--- src/rtl/song_recorder_if.sv ---
// Playback read port of the song recorder: the player drives the index, the recorder
// returns the {octave, note, length} entry plus the recording extent.
interface song_recorder_if #(
  parameter int OCTAVE_BITS = 2,
  parameter int NOTE_BITS   = 3,
  parameter int LENGTH_BITS = 3,
  parameter int ADDR_BITS   = 6
);
  logic [ADDR_BITS-1:0]   rd_addr;
  logic [OCTAVE_BITS-1:0] rd_octave;
  logic [NOTE_BITS-1:0]   rd_note;
  logic [LENGTH_BITS-1:0] rd_length;
  logic [ADDR_BITS-1:0]   track;
  logic                   empty;
  logic                   full;

  modport master (output rd_addr, input rd_octave, rd_note, rd_length, track, empty, full);
  modport slave  (input rd_addr, output rd_octave, rd_note, rd_length, track, empty, full);
endinterface

--- src/rtl/song_recorder.sv ---
// Records debounced one-hot key presses as {octave, note, length} entries into a song RAM.
// Optional feature macro REC_REST_EN: also records silences between notes as note=0 entries.
module song_recorder #(
  parameter int NOTE_KEY_BITS = 7,
  parameter int OCTAVE_BITS   = 2,
  parameter int NOTE_BITS     = 3,
  parameter int LENGTH_BITS   = 3,
  parameter int DEPTH         = 64,
  parameter int ADDR_BITS     = 6,
  parameter int UNIT_CYCLES   = 12_500_000,
  parameter int DEB_CYCLES    = 1_000_000
) (
  input  logic                     clk,
  input  logic                     rst,
  input  logic                     en,
  input  logic [NOTE_KEY_BITS-1:0] key,
  input  logic [OCTAVE_BITS-1:0]   octave_in,
  song_recorder_if.slave           rd_bus,
  output logic                     recording,
  output logic [NOTE_KEY_BITS-1:0] led
);

  localparam int ENTRY_BITS = OCTAVE_BITS + NOTE_BITS + LENGTH_BITS;
  localparam int UNIT_W     = $clog2(UNIT_CYCLES + 1);
  localparam int DEB_W      = $clog2(DEB_CYCLES + 1);
  localparam logic [UNIT_W-1:0]      UNIT_LAST = UNIT_W'(UNIT_CYCLES - 1);
  localparam logic [DEB_W-1:0]       DEB_FULL  = DEB_W'(DEB_CYCLES);
  localparam logic [LENGTH_BITS-1:0] LEN_MAX   = {LENGTH_BITS{1'b1}};
  localparam logic [LENGTH_BITS-1:0] LEN_ONE   = LENGTH_BITS'(1);
  localparam logic [NOTE_BITS-1:0]   NOTE_REST = {NOTE_BITS{1'b0}};
  localparam logic [ADDR_BITS-1:0]   LAST_ADDR = ADDR_BITS'(DEPTH - 1);

  typedef enum logic [2:0] {
    ST_IDLE   = 3'd0,
    ST_ARM    = 3'd1,
    ST_NOTE   = 3'd2,
    ST_COMMIT = 3'd3,
    ST_DONE   = 3'd4
  } state_t;

  // Lowest pressed key wins when several are held.
  function automatic logic [NOTE_BITS-1:0] encode_note(input logic [NOTE_KEY_BITS-1:0] k);
    logic [NOTE_BITS-1:0] n;
    n = NOTE_REST;
    for (int i = NOTE_KEY_BITS - 1; i >= 0; i--) begin
      n = k[i] ? NOTE_BITS'(i + 1) : n;
    end
    return n;
  endfunction

  logic [NOTE_KEY_BITS-1:0] cand_r, deb_key_r;
  logic [DEB_W-1:0]         deb_cnt_r, run_s;
  logic [NOTE_BITS-1:0]     deb_note_s, cur_note_r;
  logic [OCTAVE_BITS-1:0]   cur_oct_r;
  logic [UNIT_W-1:0]        unit_cnt_r, load_cnt_s;
  logic [LENGTH_BITS-1:0]   units_r, commit_len_s;
  logic [ADDR_BITS-1:0]     wr_ptr_r, track_r;
  logic                     empty_r, full_r, recording_r, en_q_r;
  logic                     en_rise_s, clear_s, load_s, wr_en_s, rd_valid_s;
  logic [ENTRY_BITS-1:0]    entry_s, rd_entry_r;
  logic [ENTRY_BITS-1:0]    mem_r [DEPTH];
  state_t                   state_r, state_nxt;

  // Length of the run of identical raw samples, including the current one.
  always_comb begin
    run_s = DEB_W'(1);
    if (key == cand_r) begin
      if (deb_cnt_r == DEB_FULL) begin
        run_s = DEB_FULL;
      end else begin
        run_s = deb_cnt_r + DEB_W'(1);
      end
    end else begin
      run_s = DEB_W'(1);
    end
  end

  // Debouncer: accept a key pattern only once it has been stable long enough.
  always_ff @(posedge clk) begin
    if (rst) begin
      cand_r    <= {NOTE_KEY_BITS{1'b0}};
      deb_cnt_r <= {DEB_W{1'b0}};
      deb_key_r <= {NOTE_KEY_BITS{1'b0}};
    end else begin
      cand_r    <= key;
      deb_cnt_r <= run_s;
      if (run_s == DEB_FULL) deb_key_r <= key;
    end
  end

  assign deb_note_s = encode_note(deb_key_r);
  assign en_rise_s  = en & ~en_q_r;
  assign wr_en_s    = (state_r == ST_COMMIT) & ~rst;

  // Next-state logic; a note entered via COMMIT starts its unit count at 1 to cover the commit cycle.
  always_comb begin
    state_nxt  = state_r;
    clear_s    = 1'b0;
    load_s     = 1'b0;
    load_cnt_s = {UNIT_W{1'b0}};
    case (state_r)
      ST_IDLE: begin
        if (en_rise_s) begin
          state_nxt = ST_ARM;
          clear_s   = 1'b1;
        end else begin
          state_nxt = ST_IDLE;
        end
      end
      ST_ARM: begin
        if (!en) begin
          state_nxt = ST_IDLE;
        end else if (deb_note_s != NOTE_REST) begin
          state_nxt = ST_NOTE;
          load_s    = 1'b1;
        end else begin
          state_nxt = ST_ARM;
        end
      end
      ST_NOTE: begin
        if (!en && (cur_note_r == NOTE_REST)) begin
          state_nxt = ST_IDLE;
        end else if (!en || (deb_note_s != cur_note_r)) begin
          state_nxt = ST_COMMIT;
        end else begin
          state_nxt = ST_NOTE;
        end
      end
      ST_COMMIT: begin
        if (wr_ptr_r == LAST_ADDR) begin
          state_nxt = ST_DONE;
        end else if (!en) begin
          state_nxt = ST_IDLE;
        end else if (deb_note_s != NOTE_REST) begin
          state_nxt  = ST_NOTE;
          load_s     = 1'b1;
          load_cnt_s = UNIT_W'(1);
        end else begin
`ifdef REC_REST_EN
          state_nxt  = ST_NOTE;
          load_s     = 1'b1;
          load_cnt_s = UNIT_W'(1);
`else
          state_nxt  = ST_ARM;
`endif
        end
      end
      ST_DONE: begin
        if (!en) begin
          state_nxt = ST_IDLE;
        end else begin
          state_nxt = ST_DONE;
        end
      end
      default: begin
        state_nxt = ST_IDLE;
      end
    endcase
  end

  // Committed length is at least one unit.
  always_comb begin
    if (units_r == {LENGTH_BITS{1'b0}}) begin
      commit_len_s = LEN_ONE;
    end else begin
      commit_len_s = units_r;
    end
  end

  assign entry_s = {cur_oct_r, cur_note_r, commit_len_s};

  // FSM state, write pointer, recording extent and note timing.
  always_ff @(posedge clk) begin
    if (rst) begin
      state_r     <= ST_IDLE;
      en_q_r      <= 1'b0;
      recording_r <= 1'b0;
      wr_ptr_r    <= {ADDR_BITS{1'b0}};
      track_r     <= {ADDR_BITS{1'b0}};
      empty_r     <= 1'b1;
      full_r      <= 1'b0;
      cur_note_r  <= NOTE_REST;
      cur_oct_r   <= {OCTAVE_BITS{1'b0}};
      unit_cnt_r  <= {UNIT_W{1'b0}};
      units_r     <= {LENGTH_BITS{1'b0}};
    end else begin
      state_r     <= state_nxt;
      en_q_r      <= en;
      recording_r <= (state_nxt == ST_ARM) || (state_nxt == ST_NOTE) || (state_nxt == ST_COMMIT);
      if (clear_s) begin
        wr_ptr_r <= {ADDR_BITS{1'b0}};
        track_r  <= {ADDR_BITS{1'b0}};
        empty_r  <= 1'b1;
        full_r   <= 1'b0;
      end else if (wr_en_s) begin
        wr_ptr_r <= wr_ptr_r + ADDR_BITS'(1);
        track_r  <= wr_ptr_r;
        empty_r  <= 1'b0;
        if (wr_ptr_r == LAST_ADDR) full_r <= 1'b1;
      end
      if (load_s) begin
        cur_note_r <= deb_note_s;
        cur_oct_r  <= (deb_note_s == NOTE_REST) ? {OCTAVE_BITS{1'b0}} : octave_in;
        unit_cnt_r <= load_cnt_s;
        units_r    <= {LENGTH_BITS{1'b0}};
      end else if (state_r == ST_NOTE) begin
        if (unit_cnt_r == UNIT_LAST) begin
          unit_cnt_r <= {UNIT_W{1'b0}};
          if (units_r != LEN_MAX) units_r <= units_r + LEN_ONE;
        end else begin
          unit_cnt_r <= unit_cnt_r + UNIT_W'(1);
        end
      end
    end
  end

  // Song RAM write port; contents survive reset, validity comes from empty/track.
  always_ff @(posedge clk) begin
    if (wr_en_s) mem_r[wr_ptr_r] <= entry_s;
  end

  assign rd_valid_s = ~empty_r && (rd_bus.rd_addr <= track_r);

  // Read-first registered read port; out-of-range or empty reads return a rest.
  always_ff @(posedge clk) begin
    if (rst) begin
      rd_entry_r <= {ENTRY_BITS{1'b0}};
    end else if (rd_valid_s) begin
      rd_entry_r <= mem_r[rd_bus.rd_addr];
    end else begin
      rd_entry_r <= {ENTRY_BITS{1'b0}};
    end
  end

  assign {rd_bus.rd_octave, rd_bus.rd_note, rd_bus.rd_length} = rd_entry_r;
  assign rd_bus.track = track_r;
  assign rd_bus.empty = empty_r;
  assign rd_bus.full  = full_r;
  assign recording    = recording_r;
  assign led          = deb_key_r;

endmodule
--- src/flat_wrapper.sv ---
// flat-port wrapper written by rule: the top's interface ports become plain ports
module song_recorder_flat 
#(
  parameter int NOTE_KEY_BITS = 7,
  parameter int OCTAVE_BITS   = 2,
  parameter int NOTE_BITS     = 3,
  parameter int LENGTH_BITS   = 3,
  parameter int DEPTH         = 64,
  parameter int ADDR_BITS     = 6,
  parameter int UNIT_CYCLES   = 12_500_000,
  parameter int DEB_CYCLES    = 1_000_000
)
  (clk, rst, en, key, octave_in, recording, led, rd_bus_rd_addr, rd_bus_rd_octave, rd_bus_rd_note, rd_bus_rd_length, rd_bus_track, rd_bus_empty, rd_bus_full);
  song_recorder_if #(.OCTAVE_BITS(OCTAVE_BITS), .NOTE_BITS(NOTE_BITS), .LENGTH_BITS(LENGTH_BITS), .ADDR_BITS(ADDR_BITS)) rd_bus_i ();
  input  logic clk;
  input  logic rst;
  input  logic en;
  input  logic [NOTE_KEY_BITS-1:0] key;
  input  logic [OCTAVE_BITS-1:0] octave_in;
  output logic recording;
  output logic [NOTE_KEY_BITS-1:0] led;
  input wire logic [$bits(rd_bus_i.rd_addr)-1:0] rd_bus_rd_addr;
  output wire logic [$bits(rd_bus_i.rd_octave)-1:0] rd_bus_rd_octave;
  output wire logic [$bits(rd_bus_i.rd_note)-1:0] rd_bus_rd_note;
  output wire logic [$bits(rd_bus_i.rd_length)-1:0] rd_bus_rd_length;
  output wire logic [$bits(rd_bus_i.track)-1:0] rd_bus_track;
  output wire logic [$bits(rd_bus_i.empty)-1:0] rd_bus_empty;
  output wire logic [$bits(rd_bus_i.full)-1:0] rd_bus_full;
  assign rd_bus_i.rd_addr = rd_bus_rd_addr;
  assign rd_bus_rd_octave = rd_bus_i.rd_octave;
  assign rd_bus_rd_note = rd_bus_i.rd_note;
  assign rd_bus_rd_length = rd_bus_i.rd_length;
  assign rd_bus_track = rd_bus_i.track;
  assign rd_bus_empty = rd_bus_i.empty;
  assign rd_bus_full = rd_bus_i.full;
  song_recorder #(.NOTE_KEY_BITS(NOTE_KEY_BITS), .OCTAVE_BITS(OCTAVE_BITS), .NOTE_BITS(NOTE_BITS), .LENGTH_BITS(LENGTH_BITS), .DEPTH(DEPTH), .ADDR_BITS(ADDR_BITS), .UNIT_CYCLES(UNIT_CYCLES), .DEB_CYCLES(DEB_CYCLES)) u_core (.clk(clk), .rst(rst), .en(en), .key(key), .octave_in(octave_in), .rd_bus(rd_bus_i), .recording(recording), .led(led));
endmodule
--- config.mk ---
export PLATFORM = ihp-sg13g2
export DESIGN_NAME = song_recorder_flat
export DESIGN_NICKNAME = d
export VERILOG_FILES = /design/src/rtl/song_recorder_if.sv /design/src/rtl/song_recorder.sv /design/src/flat_wrapper.sv
export SDC_FILE = /design/constraint.sdc
export NUM_CORES = 1
export LEC_CHECK = 0
export BUFFER_PORTS_ARGS = -buffer_cell sg13g2_buf_2
export CAP_MARGIN = 10
export CORE_ASPECT_RATIO = 1.5
export CORE_MARGIN = 18
export CORE_UTILIZATION = 55
export CTS_CLUSTER_SIZE = 8
export DETAILED_ROUTE_END_ITERATION = 6
export PLACE_DENSITY = 0.78
export REMOVE_ABC_BUFFERS = 1
export SLEW_MARGIN = 20
export SYNTH_ARGS = -nofsm -noshare
export SYNTH_HDL_FRONTEND = slang
export SYNTH_SLANG_ARGS = --single-unit
--- constraint.sdc ---
create_clock -name clk -period 6.4 [get_ports clk]
set_clock_uncertainty 0.2 [all_clocks]
set_input_delay 1.6 -clock clk [delete_from_list [all_inputs] [get_ports clk]]
set_output_delay 1.6 -clock clk [all_outputs]
set_load 0.02 [all_outputs]
# [Word-level counts from Yosys, hierarchy flattened]
# Memories as Yosys holds them, arrays and structs flattened. A register that Yosys moved wholly into a read port is not among the register bits.
# Index checks and enable logic that the tools add are counted.
[totals] register_bits=85 ram_bits=512 in_bits=18 out_inout_bits=24 elab_cells=91 mem_count=1
[memory_table] name="u_core.mem_r" words=64 word_bits=8 rd=1 rd_clocked_by_memory_dff=1 wr=1 line="song_recorder.sv:61" rtl="logic [ENTRY_BITS-1:0] mem_r [DEPTH];"
[classes] add_sub_neg=4 magnitude_cmp=1 n_eq_ne=14 n_mux=34 bitwise=6 reduce_logical=17
[ops] op="24-bit 2-to-1 mux" count=6
[ops] op="20-bit == test, second input constant" count=2
[ops] op="20-bit 2-to-1 mux" count=2
[ops] op="3-bit 2-to-1 mux" count=12
[ops] op="24-bit by 1-bit adder with 24-bit output, second input constant" count=1
[ops] op="24-bit == test, second input constant" count=1
[ops] op="20-bit by 1-bit adder with 20-bit output, second input constant" count=1
[ops] op="3-bit case mux with 5 select lines" count=1
[ops] op="3-bit by 2-bit == test with 1-bit output, second input constant" count=4
[ops] op="3-bit logical NOT" count=4
[ops] op="1-bit 2-to-1 mux" count=10
[ops] op="7-bit == test" count=1
[ops] op="6-bit by 1-bit adder with 6-bit output, second input constant" count=1
[ops] op="3-bit by 1-bit == test with 1-bit output, second input constant" count=2
[ops] op="6-bit == test, second input constant" count=1
[ops] op="6-bit <= comparator" count=1
[ops] op="2-bit OR reduction" count=3
[ops] op="2-bit 2-to-1 mux" count=2
[ops] op="1-bit NOT" count=4
[ops] op="3-bit by 1-bit adder with 3-bit output, second input constant" count=1
[ops] op="3-bit == test, second input constant" count=1
[ops] op="1-bit logical OR" count=3
[ops] op="3-bit inequality test" count=1
[ops] op="3-bit inequality test, second input constant" count=1
[ops] op="other kinds (8)" count=10

# [Longest topological paths before layout]
# Gate-level depths: netlist of the first run.
[depth] depth_word=15 mapped_depth=12 depth_no_buf=6

# [Least setup slack after synthesis of the first run]
# No wires, ideal clock.
[synth_path] path_type="input port to flip-flop" startpoint="in rd_bus_rd_addr[2]" endpoint="reg u_core.rd_entry_r[6], read port of u_core.mem_r" setup_time_ps=125 arrival_ps=2837 required_ps=6075 slack_ps=3237 path_stages=8 n_path_buf=4 cell_sequence="buf_4 -> buf_2 -> buf_2 -> buf_2 -> mux4_1 -> a22oi_1 -> nand4_1 -> a21oi_1"
[synth_between] elab_chain_len=4
[synth_lines] item="start: declaration" line="flat_wrapper.sv:22" rtl="input wire logic [$bits(rd_bus_i.rd_addr)-1:0] rd_bus_rd_addr;"
[synth_lines] item="6-bit <= comparator" line="song_recorder.sv:222" rtl="assign rd_valid_s = ~empty_r && (rd_bus.rd_addr <= track_r);"
[synth_lines] item="1-bit logical AND" line="song_recorder.sv:222"
[synth_lines] item="1-bit NOT (no source line)"
[synth_lines] item="2-bit OR reduction (no source line)"
[synth_lines] item="end: declaration" line="song_recorder.sv:60" rtl="logic [ENTRY_BITS-1:0] entry_s, rd_entry_r;"
# Parallel ways exist; a longest one is shown, timed or not.
# A chain may end at the register's enable or synchronous reset.

# [Worst setup path after layout of the first run]
[layout_path] startpoint="in rd_bus_rd_addr[2]" endpoint="reg u_core.rd_entry_r[0], read port of u_core.mem_r"
# Same word-level chain as after synthesis.

==> summary.md, run 1 <==
| Metric | Value |
|---|---|
| Status | finished, violations left |
| Failing checks | max-fanout violations |
| Leak pwr | between 2000 and 2500 nW |
| DR WL/cell | 34.5 microns |
| Postcts setup bufs | 0 |
| Largest net degree at the start of global routing | 17 |
| CP Capture Type | flop |
| Setup crit start kind | input pin |
| Arr. time, crit path | 3.67 ns |
| FF-to-FF Start | u_core.deb_cnt_r[0] |
| Metal3 WL | between 30,000 and 40,000 microns |
| Vias | 20,400 |
| Drt pass-1 iters | 5 |
| Top cells by area, synth | dfrbpq_1 (57%), mux2_1 (11%), mux4_1 (8.9%) |
| Total Routing Usage GR | 11.6% |
| FF/Latch Area | between 20,000 and 30,000 sq um |
| Die width | 288 microns |
| ANT cells | 0 |
| Final Setup Violations | 0 |
| H-tree depth | 4 |
| Via/cell ratio | 6.59 |
| Post-synth top area cell | dfrbpq_1 |
| Hold_ws | 0.0803 ns |
| WL final | around 110,000 microns |
| Design Area, Final | just over 60,000 sq um |
| Worst skew pair latency | 0.33 ns |
| Distinct cells, synth | 33 |
| Min Tclk post-route | 3.68 ns |
| Core Area | 94,100 sq um |
| Yosys warning count | 1 |
| Crit path launch | rd_bus_rd_addr[2] |
| Clk sinks | 605 |
| Share of cells above drive strength 1 | roughly 4.8% |
| Count of filler cells inserted in the layout | around 4,200 |
| Final Hold Vio Count | 0 |
| Yosys top cell area share | between 50% and 60% |
| Metal2 Routed Length | 59,500 microns |
| Initial DRC Count | 1,431 |
| Top Ports | 42 |
| CTS Buffer Depth | 3 |
| TAP cells | 0 |
| Die area | 119,000 sq um |
| Row cnt | ~100 |
| DP HPWL | 81,500 microns |
| Final worst-path cycle share | between 50% and 60% |
| Initial antenna violation count | 0 |
| Hold Buf Count CTS | 0 |
| I/O Buffers | 41 |
| Critical path peak fanout | 8 |
| Worst-Margin Slew | 1.05 ns |
| Synth Register Bits | 605 |
| Gr ovfl total | 0 |
| First-pass GRT wire length | 159,000 microns |
| RSZ-0062 raised after global routing | no |
| Fmax | roughly 270 MHz |
| # resized after CTS | 0 |
| Die Span Y | 414 microns |
| Slew HR | between 50% and 60% |
| GPL Wtd Cong | 0.545 |
| Hold_sp | u_core.mem_r[60][2] |
| Post-synthesis sequential area ratio | 56.6% |
| Slew Limit Fails | 0 |
| Setup tns final | 0 ns |
| CTS tree | done |
| CP Data Required Time | 6.39 ns |
| Post-route insts no fill | 3,099 |
| Post-route ant nets | 0 |
| Max IR drop VDD | 0.00743 V |
| WS Path Type | in -> reg |
| Pwr/cell area | between 100 and 150 nW/um^2 |
| Clock transition at path regs | 0.02 ns |
| Max-fanout violation count | 1 |
| Hold Path Class | reg -> reg |
| TritonCTS buffer count | 93 |
| Initial Utilization | between 50% and 60% |
| Area grow syn2layout | 15.6% |
| Synth Instances | 2,451 |
| Most frequent cells in the layout | dfrbpq_1 (605), tiehi (605), mux2_1 (325) |
| Placed cell area | 56,100 sq um |
| CTS root buffer | buf_16 |
| Vias in the first global route | 20,200 |
| Placed insts | 3,001 |
| Final Core Density | 64.3% |
| DRC | 0 |
| Max-cap viol count | 0 |
| Avg Cell Area, Syn | about 21 sq um |
| Post-Syn Area | 52,400 sq um |
| Layout Nets | 3,114 |
| Routed wl Metal4 | 7390 microns |
| Multi-input gate area | 20,100 sq um |
## path summary, 6_finish.rpt
path                           to  slack (ns)  cells after the start
max          u_core.rd_entry_r[0]        2.72                     10
min           u_core.mem_r[60][2]        0.08                      2
max reg2reg         u_core.led[4]        3.87                      6
min reg2reg   u_core.mem_r[60][2]        0.08                      2
## state kept, by name, summed over array words and instances, names as in the netlist
name                 cells
u_core.cur_oct_r         2
u_core.en_q_r            1
u_core.rd_bus.empty      1
u_core.unit_cnt_r       24
u_core.recording         1
u_core.wr_ptr_r          6
u_core.deb_cnt_r        20
u_core.state_r           3
u_core.rd_bus.track      6
u_core.cur_note_r        3
u_core.mem_r           512
u_core.rd_bus.full       1
u_core.rd_entry_r        8
u_core.led               7
u_core.units_r           3
u_core.cand_r            7
## metrics by stage
stage	worst slack [ns]	total power (W)
floorplan	3.44	0.00530
global placement	2.45	0.00538
detailed placement	2.41	0.00538
CTS	2.78	0.00868
global route	2.67	0.00884
finish	2.72	0.00869
## cell usage after synthesis
master and instances:
dfrbpq_1 605, nand2_1 302, tiehi 1, buf_8 4
a221oi_1 5, xnor2_1 27, o21ai_1 253, nor2_1 130
and4_1 11, nor2b_1 49, nor3_1 24, mux2_1 325
nor3_2 3, a21o_1 6, buf_2 87, nor4_2 4
nand3b_1 5, or2_1 8, buf_4 11, nand3_1 33
a21oi_1 66, inv_1 31, nand2b_1 25, buf_1 198
and3_1 4, mux4_1 123, nor2_2 1, xor2_1 15
nand4_1 18, and2_1 18, nor4_1 19, or3_1 11
a22oi_1 29
## kinds of logic (layout without fill, tap and decap cells)
| logic type | Yosys count | count (layout) | share of synthesized area [%] |
|---|---|---|---|
| DFF | 605 | 605 | 56.6 |
| xor gates and xnor gates | 42 | 42 | 1.16 |
| muxes | 448 | 448 | 20.2 |
| AOI/OAI and AO/OA | 359 | 359 | 6.41 |
| other | 1 | 605 | 0.0139 |
| and+or+nand+nor | 665 | 665 | 10.5 |
| buffers and inverters | 331 | 375 | 5.06 |
## cell type report
| cell class | count | share of cell area, % |
|---|---|---|
| sequential | 605 | 48.9 |
| multi-input combinational | 1514 | 33.1 |
| clock buffer | 98 | 7.30 |
| tie | 605 | 7.25 |
| timing repair buffer | 246 | 3.07 |
| inverter | 31 | 0.279 |
## critical path, stage by stage
cell	delay (ns)
buf_2	0.15
buf_1	0.27
buf_1	0.39
buf_1	0.40
mux4_1	0.32
a22oi_1	0.14
and2_1	0.14
mux2_1	0.11
and2_1	0.10
nor3_1	0.04
## metal layers
| layer | track usage (%) | vias to the layer above | share of wire, % |
|---|---|---|---|
| Metal5 | 0.0175 | - | 0.12 |
| Metal4 | 1.04 | 10 | 6.9 |
| Metal3 | 15.6 | 773 | 37 |
| Metal2 | 31.4 | 9819 | 56 |
| Metal1 | - | 9817 | - |
## where the power goes
group | switching [W] | internal (W)
logic | 0.000121 | 0.000104
clock network | 0.00112 | 0.00221
registers | 0.00000246 | 0.00513
total | 0.00125 | 0.00744
Power figures use the tool's default switching activity.
==> inputs of run 2 (changes only) <==
Settings changed: PLACE_DENSITY 0.78 to 0.81.
Clock period 6.4 ns to 3.1 ns, I/O delays scaled along.
==> run 2 against run 1 <==
- the flow still finishes with violations (max-fanout violations)
- first-iteration DRC count grew 34%
- setup slack worse by 2.0 ns
- via count up 4.3%
- largest cell class unchanged
- highest routed layer unchanged
==> summary.md, run 2 (same netlist as run 1, synthesis figures left out) <==
| Metric | Value |
|---|---|
| Status | finished, violations left |
| Failing checks | max-fanout violations |
| Initial DRC Count | 1,923 (+34%) |
| Pwr/cell area | 294 nW/um^2 (+100%) |
| CP Data Required Time | 3.07 ns (-3.32 ns) |
| Post-route ant nets | 0 (unchanged) |
| Top Ports | 42 (unchanged) |
| Reg2Reg Setup Slack | 0.80 ns (-3.07 ns) |
| CTS Buffer Depth | 3 (unchanged) |
| Setup crit start kind | input pin |
| Final worst-path cycle share | just under 80% |
| Clock transition at path regs | 0.03 ns (about the same) |
| Slew HR | 73.5% (+15 points) |
| Initial antenna violation count | 0 (unchanged) |
| Layout Nets | 3,179 (+2.1%) |
| Hold Buf Count CTS | 0 (unchanged) |
| First-pass GRT wire length | 161,000 microns (+1.4%) |
| Leak pwr | 2470 nW (-0.69%) |
| H-tree depth | 4 (unchanged) |
| ANT cells | 0 (unchanged) |
| Critical path peak fanout | 8 (unchanged) |
| Biggest regs | u_core.mem_r: 512 flops, u_core.unit_cnt_r: 24 flops, u_core.deb_cnt_r: 20 flops |
| R2R depth | 7 (+1) |
| Die area | 119,000 sq um (unchanged) |
| Fmax | 416 MHz |
| Final Setup Violations | 0 (unchanged) |
| Setup tns final | 0 ns (unchanged) |
| Metal2 Routed Length | 60,100 microns (+1.1%) |
| Worst skew pair latency | 0.33 ns (about the same) |
| Crit path max-delay cell type | nand3_1 |
| CTS tree | done |
| Metal3 WL | 40,300 microns (+1.2%) |
| Min Tclk post-route | 2.41 ns |
| Via/cell ratio | 6.73 (+2.1%) |
| Largest net degree at the start of global routing | 17 (unchanged) |
| GR Util Metal3 | 15.6% (+0.066 points) |
| RSZ-0062 raised after global routing | no |
| Max-fanout violation count | 1 (unchanged) |
| Max FFs per register | 512 (unchanged) |
| CTS root buffer | buf_16 |
| WL final | 110,000 microns (+3.0%) |
| Clk sinks | 605 (unchanged) |
| DR WL/cell | 34.8 microns (+0.92%) |
| Global Route Metal4 Usage | 0.980% (-0.056 points) |
| Postcts setup bufs | 0 (unchanged) |
| Hold_sp | u_core.mem_r[32][2] |
| DRC | 0 (unchanged) |
| Hold Path Class | reg -> reg |
| TritonCTS buffer count | 93 (unchanged) |
| Hold Path End | u_core.mem_r[32][2] |
| Crit-path most repeated cell | nand3_1 |
| Routed wl Metal4 | 9510 microns (+29%) |
| Final Hold Vio Count | 0 (unchanged) |
| Largest Register | u_core.mem_r |
| Initial Utilization | 55.6% (unchanged) |
| Row cnt | 99 (unchanged) |
| Max-cap viol count | 0 (unchanged) |
| TAP cells | 0 (unchanged) |
| DP HPWL | 83,300 microns (+2.1%) |
| Die Span Y | 414 microns (unchanged) |
| Worst-Margin Slew | 0.665 ns (-0.384 ns) |
| Hold depth | 2 (unchanged) |
| GPL Wtd Cong | 0.559 (+2.7%) |
| Die width | 288 microns (unchanged) |
| FF-to-FF Start | u_core.deb_cnt_r[0] |
| Vias in the first global route | 20,300 (+0.75%) |
| Slew Limit Fails | 0 (unchanged) |
| Gr busiest metal | Metal2 |
| Worst-path cell chain | buf_2 -> buf_8 -> buf_1 -> nor2b_1 -> a221oi_1 -> o21ai_1 -> nand3_1 -> nand3_1 -> nor4_1 |
| Share of cells above drive strength 1 | 5.69% (+0.91 points) |
| Max IR drop VDD | 0.00587 V (-21%) |
| Arr. time, crit path | 2.37 ns (-1.30 ns) |
| # resized after CTS | 0 (unchanged) |
| Hold_ws | 0.0831 ns (+0.00282 ns) |
| Metal2 usage | 32.5% (+1.2 points) |
| CP Capture Type | flop |
| WS Path Type | in -> reg |
| Core Area | 94,100 sq um (unchanged) |
| Vias | 21,300 (+4.3%) |
| Total Routing Usage GR | 11.9% (+0.26 points) |
| Most frequent cells in the layout | dfrbpq_1 (605), tiehi (605), mux2_1 (325) |
| RR Endpoint | u_core.led[2] |
| I/O Buffers | 41 (unchanged) |
| Drt pass-1 iters | 5 (unchanged) |
| Gr ovfl total | 0 (unchanged) |
| Area grow syn2layout | 16.8% |
| Slowest stage delay, CP | 0.49 ns (+0.09 ns) |
==> run 2: cell count changes in the layout (fill, tap and decap cells not counted), sizes merged <==
| cell | before | now |
|---|---|---|
| buf | 344 | 409 |
==> run 2: power breakdown <==
part | switching (W) | internal, W
clock network | 0.00233 | 0.00456
logic | 0.000256 | 0.000220
registers | 0.00000447 | 0.0106
total | 0.00259 | 0.0154
==> run 2: per-stage QoR <==
| stage | instance area (sq um) | power, W | cells | utilization, % | setup WS (ns) |
|---|---|---|---|---|---|
| after global placement | 56700 | 0.0111 | 3066 | 60.3 | 0.394 |
| final | 61100 | 0.0180 | 3164 | 65.0 | 0.694 |
| after CTS | 61100 | 0.0179 | 3164 | 65.0 | 0.749 |
| after floorplan | 54300 | 0.0109 | 2755 | - | 0.648 |
| after detailed placement | 56700 | 0.0111 | 3066 | 60.3 | 0.384 |
| after global routing | 61100 | 0.0182 | 3164 | 65.0 | 0.625 |
==> run 2: worst max-delay path, delay by kind of cell <==
kind / cells / cell delay, ns
buffers and inverters: 3 / 0.44
AOI/OAI and AO/OA: 2 / 0.24
and+or+nand+nor: 4 / 0.90
==> run 2: metal layers <==
metal | part of all wire [%] | up-vias
Metal1 | - | 9950
Metal2 | 55 | 10200
Metal3 | 37 | 1151
Metal4 | 8.6 | 20
Metal5 | 0.11 | -
==> run 2: worst max-delay path by stage <==
stage,slack [ns],start,end,cells after the start
after global placement,0.39,rd_bus_rd_addr[1],u_core.rd_entry_r[1],7
final,0.69,rd_bus_rd_addr[0],u_core.rd_entry_r[4],9
after global routing,0.62,u_core.deb_cnt_r[0],u_core.led[6],7
after floorplan,0.65,u_core.units_r[1],u_core.mem_r[58][0],3
after detailed placement,0.38,rd_bus_rd_addr[0],u_core.rd_entry_r[2],9
after CTS,0.75,rd_bus_rd_addr[0],u_core.rd_entry_r[2],9
==> run 2: area by class of cell <==
class / count / area (sq um)
Inverter: 31 / 169
Sequential cell: 605 / 29600
Clock buffer: 98 / 4420
Fill cell: 4129 / 33000
Tie cell: 605 / 4390
Multi-Input combinational cell: 1514 / 20100
Timing Repair Buffer: 311 / 2450
==> inputs of run 3 (changes only) <==
Settings changed: PLACE_DENSITY 0.81 to 0.78.
Clock period 3.1 ns to 2.5 ns, I/O delays scaled along.
==> run 3 against run 2 <==
- the flow still finishes with violations (max-fanout violations)
- sequential power grew 24%
- non-clock buffer count is 43 higher
- count of clock-buffer cells in the layout unchanged
- cell area grew 1.1%
- largest cell class unchanged
==> summary.md, run 3 (same netlist as run 1, synthesis figures left out) <==
| Metric | Value |
|---|---|
| Internal cell power | 0.0191 W (+24%) |
| Pwr/cell area | 361 nW/um^2 (+23%) |
| Slew HR | 72.2% (-1.3 points) |
| Max-cap viol count | 0 (unchanged) |
| Drt pass-1 iters | 5 (unchanged) |
| TritonCTS buffer count | 93 (unchanged) |
| Clock share of power | 38.3% (about the same) |
| Largest Register | u_core.mem_r |
| Clk sinks | 605 (unchanged) |
| Die area | 119,000 sq um (unchanged) |
| Via/cell ratio | 6.48 (-3.6%) |
| ANT cells | 0 (unchanged) |
| Final Setup Violations | 0 (unchanged) |
| Total Routing Usage GR | 11.8% (-0.084 points) |
| Initial DRC Count | 1,617 (-16%) |
| Max IR drop VDD | 0.00907 V (+55%) |
| DP HPWL | 83,100 microns (-0.23%) |
| Flop pwr share | 58.9% (about the same) |
| Slowest stage delay, CP | 0.43 ns (-0.06 ns) |
| CP Data Required Time | 2.39 ns (-0.68 ns) |
| Area grow syn2layout | 18.0% |
| Placed cell area | 57,400 sq um (+1.1%) |
| Combinational Power Share | 2.8% (about the same) |
| Status | finished, violations left |
| Setup Slack @ Placement | -0.120 ns (-0.504 ns) |
| WL final | 108,000 microns (-1.4%) |
| Postcts setup bufs | 0 (unchanged) |
| Sw Share | 14.4% (about the same) |
| Slew Limit Fails | 0 (unchanged) |
| GPL Wtd Cong | 0.530 (-5.2%) |
| Max FFs per register | 512 (unchanged) |
| CTS tree | done |
| First-pass GRT wire length | 161,000 microns (-0.10%) |
| Worst-path cell chain | buf_2 -> buf_8 -> inv_1 -> buf_1 -> nor2_1 -> o21ai_1 -> nand3_1 -> nor4_1 |
| RSZ-0062 raised after global routing | no |
| Worst-Margin Slew | 0.698 ns (+0.0331 ns) |
| Final worst-path cycle share | 93.9% |
| Crit path max-delay cell type | nor4_1 |
| Initial Utilization | 55.6% (unchanged) |
| Most frequent cells in the layout | dfrbpq_1 (605), tiehi (605), mux2_1 (325) |
| Vias in the first global route | 20,600 (+1.2%) |
| Die Span Y | 414 microns (unchanged) |
| Hold Path Class | reg -> reg |
| Cell family with most CP delay | simple AND/OR/NAND/NOR gates |
| Worst skew pair latency | 0.32 ns (about the same) |
| Gr ovfl total | 0 (unchanged) |
| PnR worst setup slack | 0.152 ns (-0.542 ns) |
| Biggest regs | u_core.mem_r: 512 flops, u_core.unit_cnt_r: 24 flops, u_core.deb_cnt_r: 20 flops |
| Max-fanout violation count | 1 (unchanged) |
| Core Area | 94,100 sq um (unchanged) |
| Design Area, Final | 61,800 sq um (+1.1%) |
| DRC | 0 (unchanged) |
| Vias | 20,800 (-2.3%) |
| Initial antenna violation count | 0 (unchanged) |
| I/O Buffers | 41 (unchanged) |
| Psw | 0.00321 W (+24%) |
| CTS Buffer Depth | 3 (unchanged) |
| Total power | 0.0223 W (+24%) |
| Die width | 288 microns (unchanged) |
| Setup crit start kind | input pin |
| Final Hold Vio Count | 0 (unchanged) |
| WS Path Type | in -> reg |
| Failing checks | max-fanout violations |
| Row cnt | 99 (unchanged) |
| Fmax | about 430 MHz |
| CTS root buffer | buf_16 |
| CP Capture Type | flop |
| Hold_ws | 0.0817 ns (-0.00134 ns) |
| # resized after CTS | 0 (unchanged) |
| Setup tns final | 0 ns (unchanged) |
| Layout Nets | 3,222 (+1.4%) |
| CP bufs+invs | 4 (+1) |
| Hold Buf Count CTS | 0 (unchanged) |
| Clock transition at path regs | 0.02 ns (about the same) |
| Reg2Reg Setup Slack | 0.25 ns (-0.55 ns) |
| TAP cells | 0 (unchanged) |
| DR WL/cell | 33.8 microns (-2.7%) |
| Critical path peak fanout | 8 (unchanged) |
| Share of cells above drive strength 1 | 6.80% (+1.1 points) |
| H-tree depth | 4 (unchanged) |
| Largest net degree at the start of global routing | 17 (unchanged) |
| Arr. time, crit path | 2.24 ns (-0.13 ns) |
| Min Tclk post-route | ~2.3 ns |
| Leak pwr | 2430 nW (-1.9%) |
| Top Ports | 42 (unchanged) |
| Post-route ant nets | 0 (unchanged) |
-- run 3: area by class of cell --
class | count | area [sq um]
Timing Repair Buffer | 354 | 3100
Clock buffer | 98 | 4420
Tie cell | 605 | 4390
Sequential cell | 605 | 29600
Multi-Input combinational cell | 1514 | 20100
Fill cell | 4194 | 32300
Inverter | 31 | 169
-- run 3: path summary, 6_finish.rpt --
check	from	endpoint	cells past startpoint
worst max-delay path	rd_bus_rd_addr[4]	u_core.rd_entry_r[4]	8
worst min-delay path	u_core.mem_r[36][2]	u_core.mem_r[36][2]	2
worst max register to register	u_core.state_r[1]	u_core.mem_r[53][3]	7
worst min register to register	u_core.mem_r[36][2]	u_core.mem_r[36][2]	2
-- run 3: through the flow --
step | std cells | util (%)
after floorplan | 2755 | -
after global placement | 3109 | 61.0
after detailed placement | 3109 | 61.0
after CTS | 3207 | 65.7
after global routing | 3207 | 65.7
final | 3207 | 65.7
-- run 3: worst register-to-register path, stage by stage, from the launching register on --
cell      delay, ns
dfrbpq_1       0.23
nand3b_1       0.32
or2_1          0.30
nor2_2         0.14
nand3_1        0.27
nor2_1         0.14
buf_1          0.28
mux2_1         0.24
-- run 3: power groups by stage --
stage	sequential (W)	clock, W	combinational [W]
finish	0.0131	0.00855	0.000613
floorplan	0.0132	0	0.000340
detailed placement	0.0132	0	0.000584
global placement	0.0132	0	0.000578
global route	0.0131	0.00890	0.000652
CTS	0.0131	0.00856	0.000586
-- run 3: layer usage --
metal	up-vias	GRT usage [%]	routed length [microns]
Metal1	10000	-	-
Metal2	10000	32.5	61900
Metal3	747	15.5	40100
Metal4	7	0.755	6410
Metal5	-	0	33
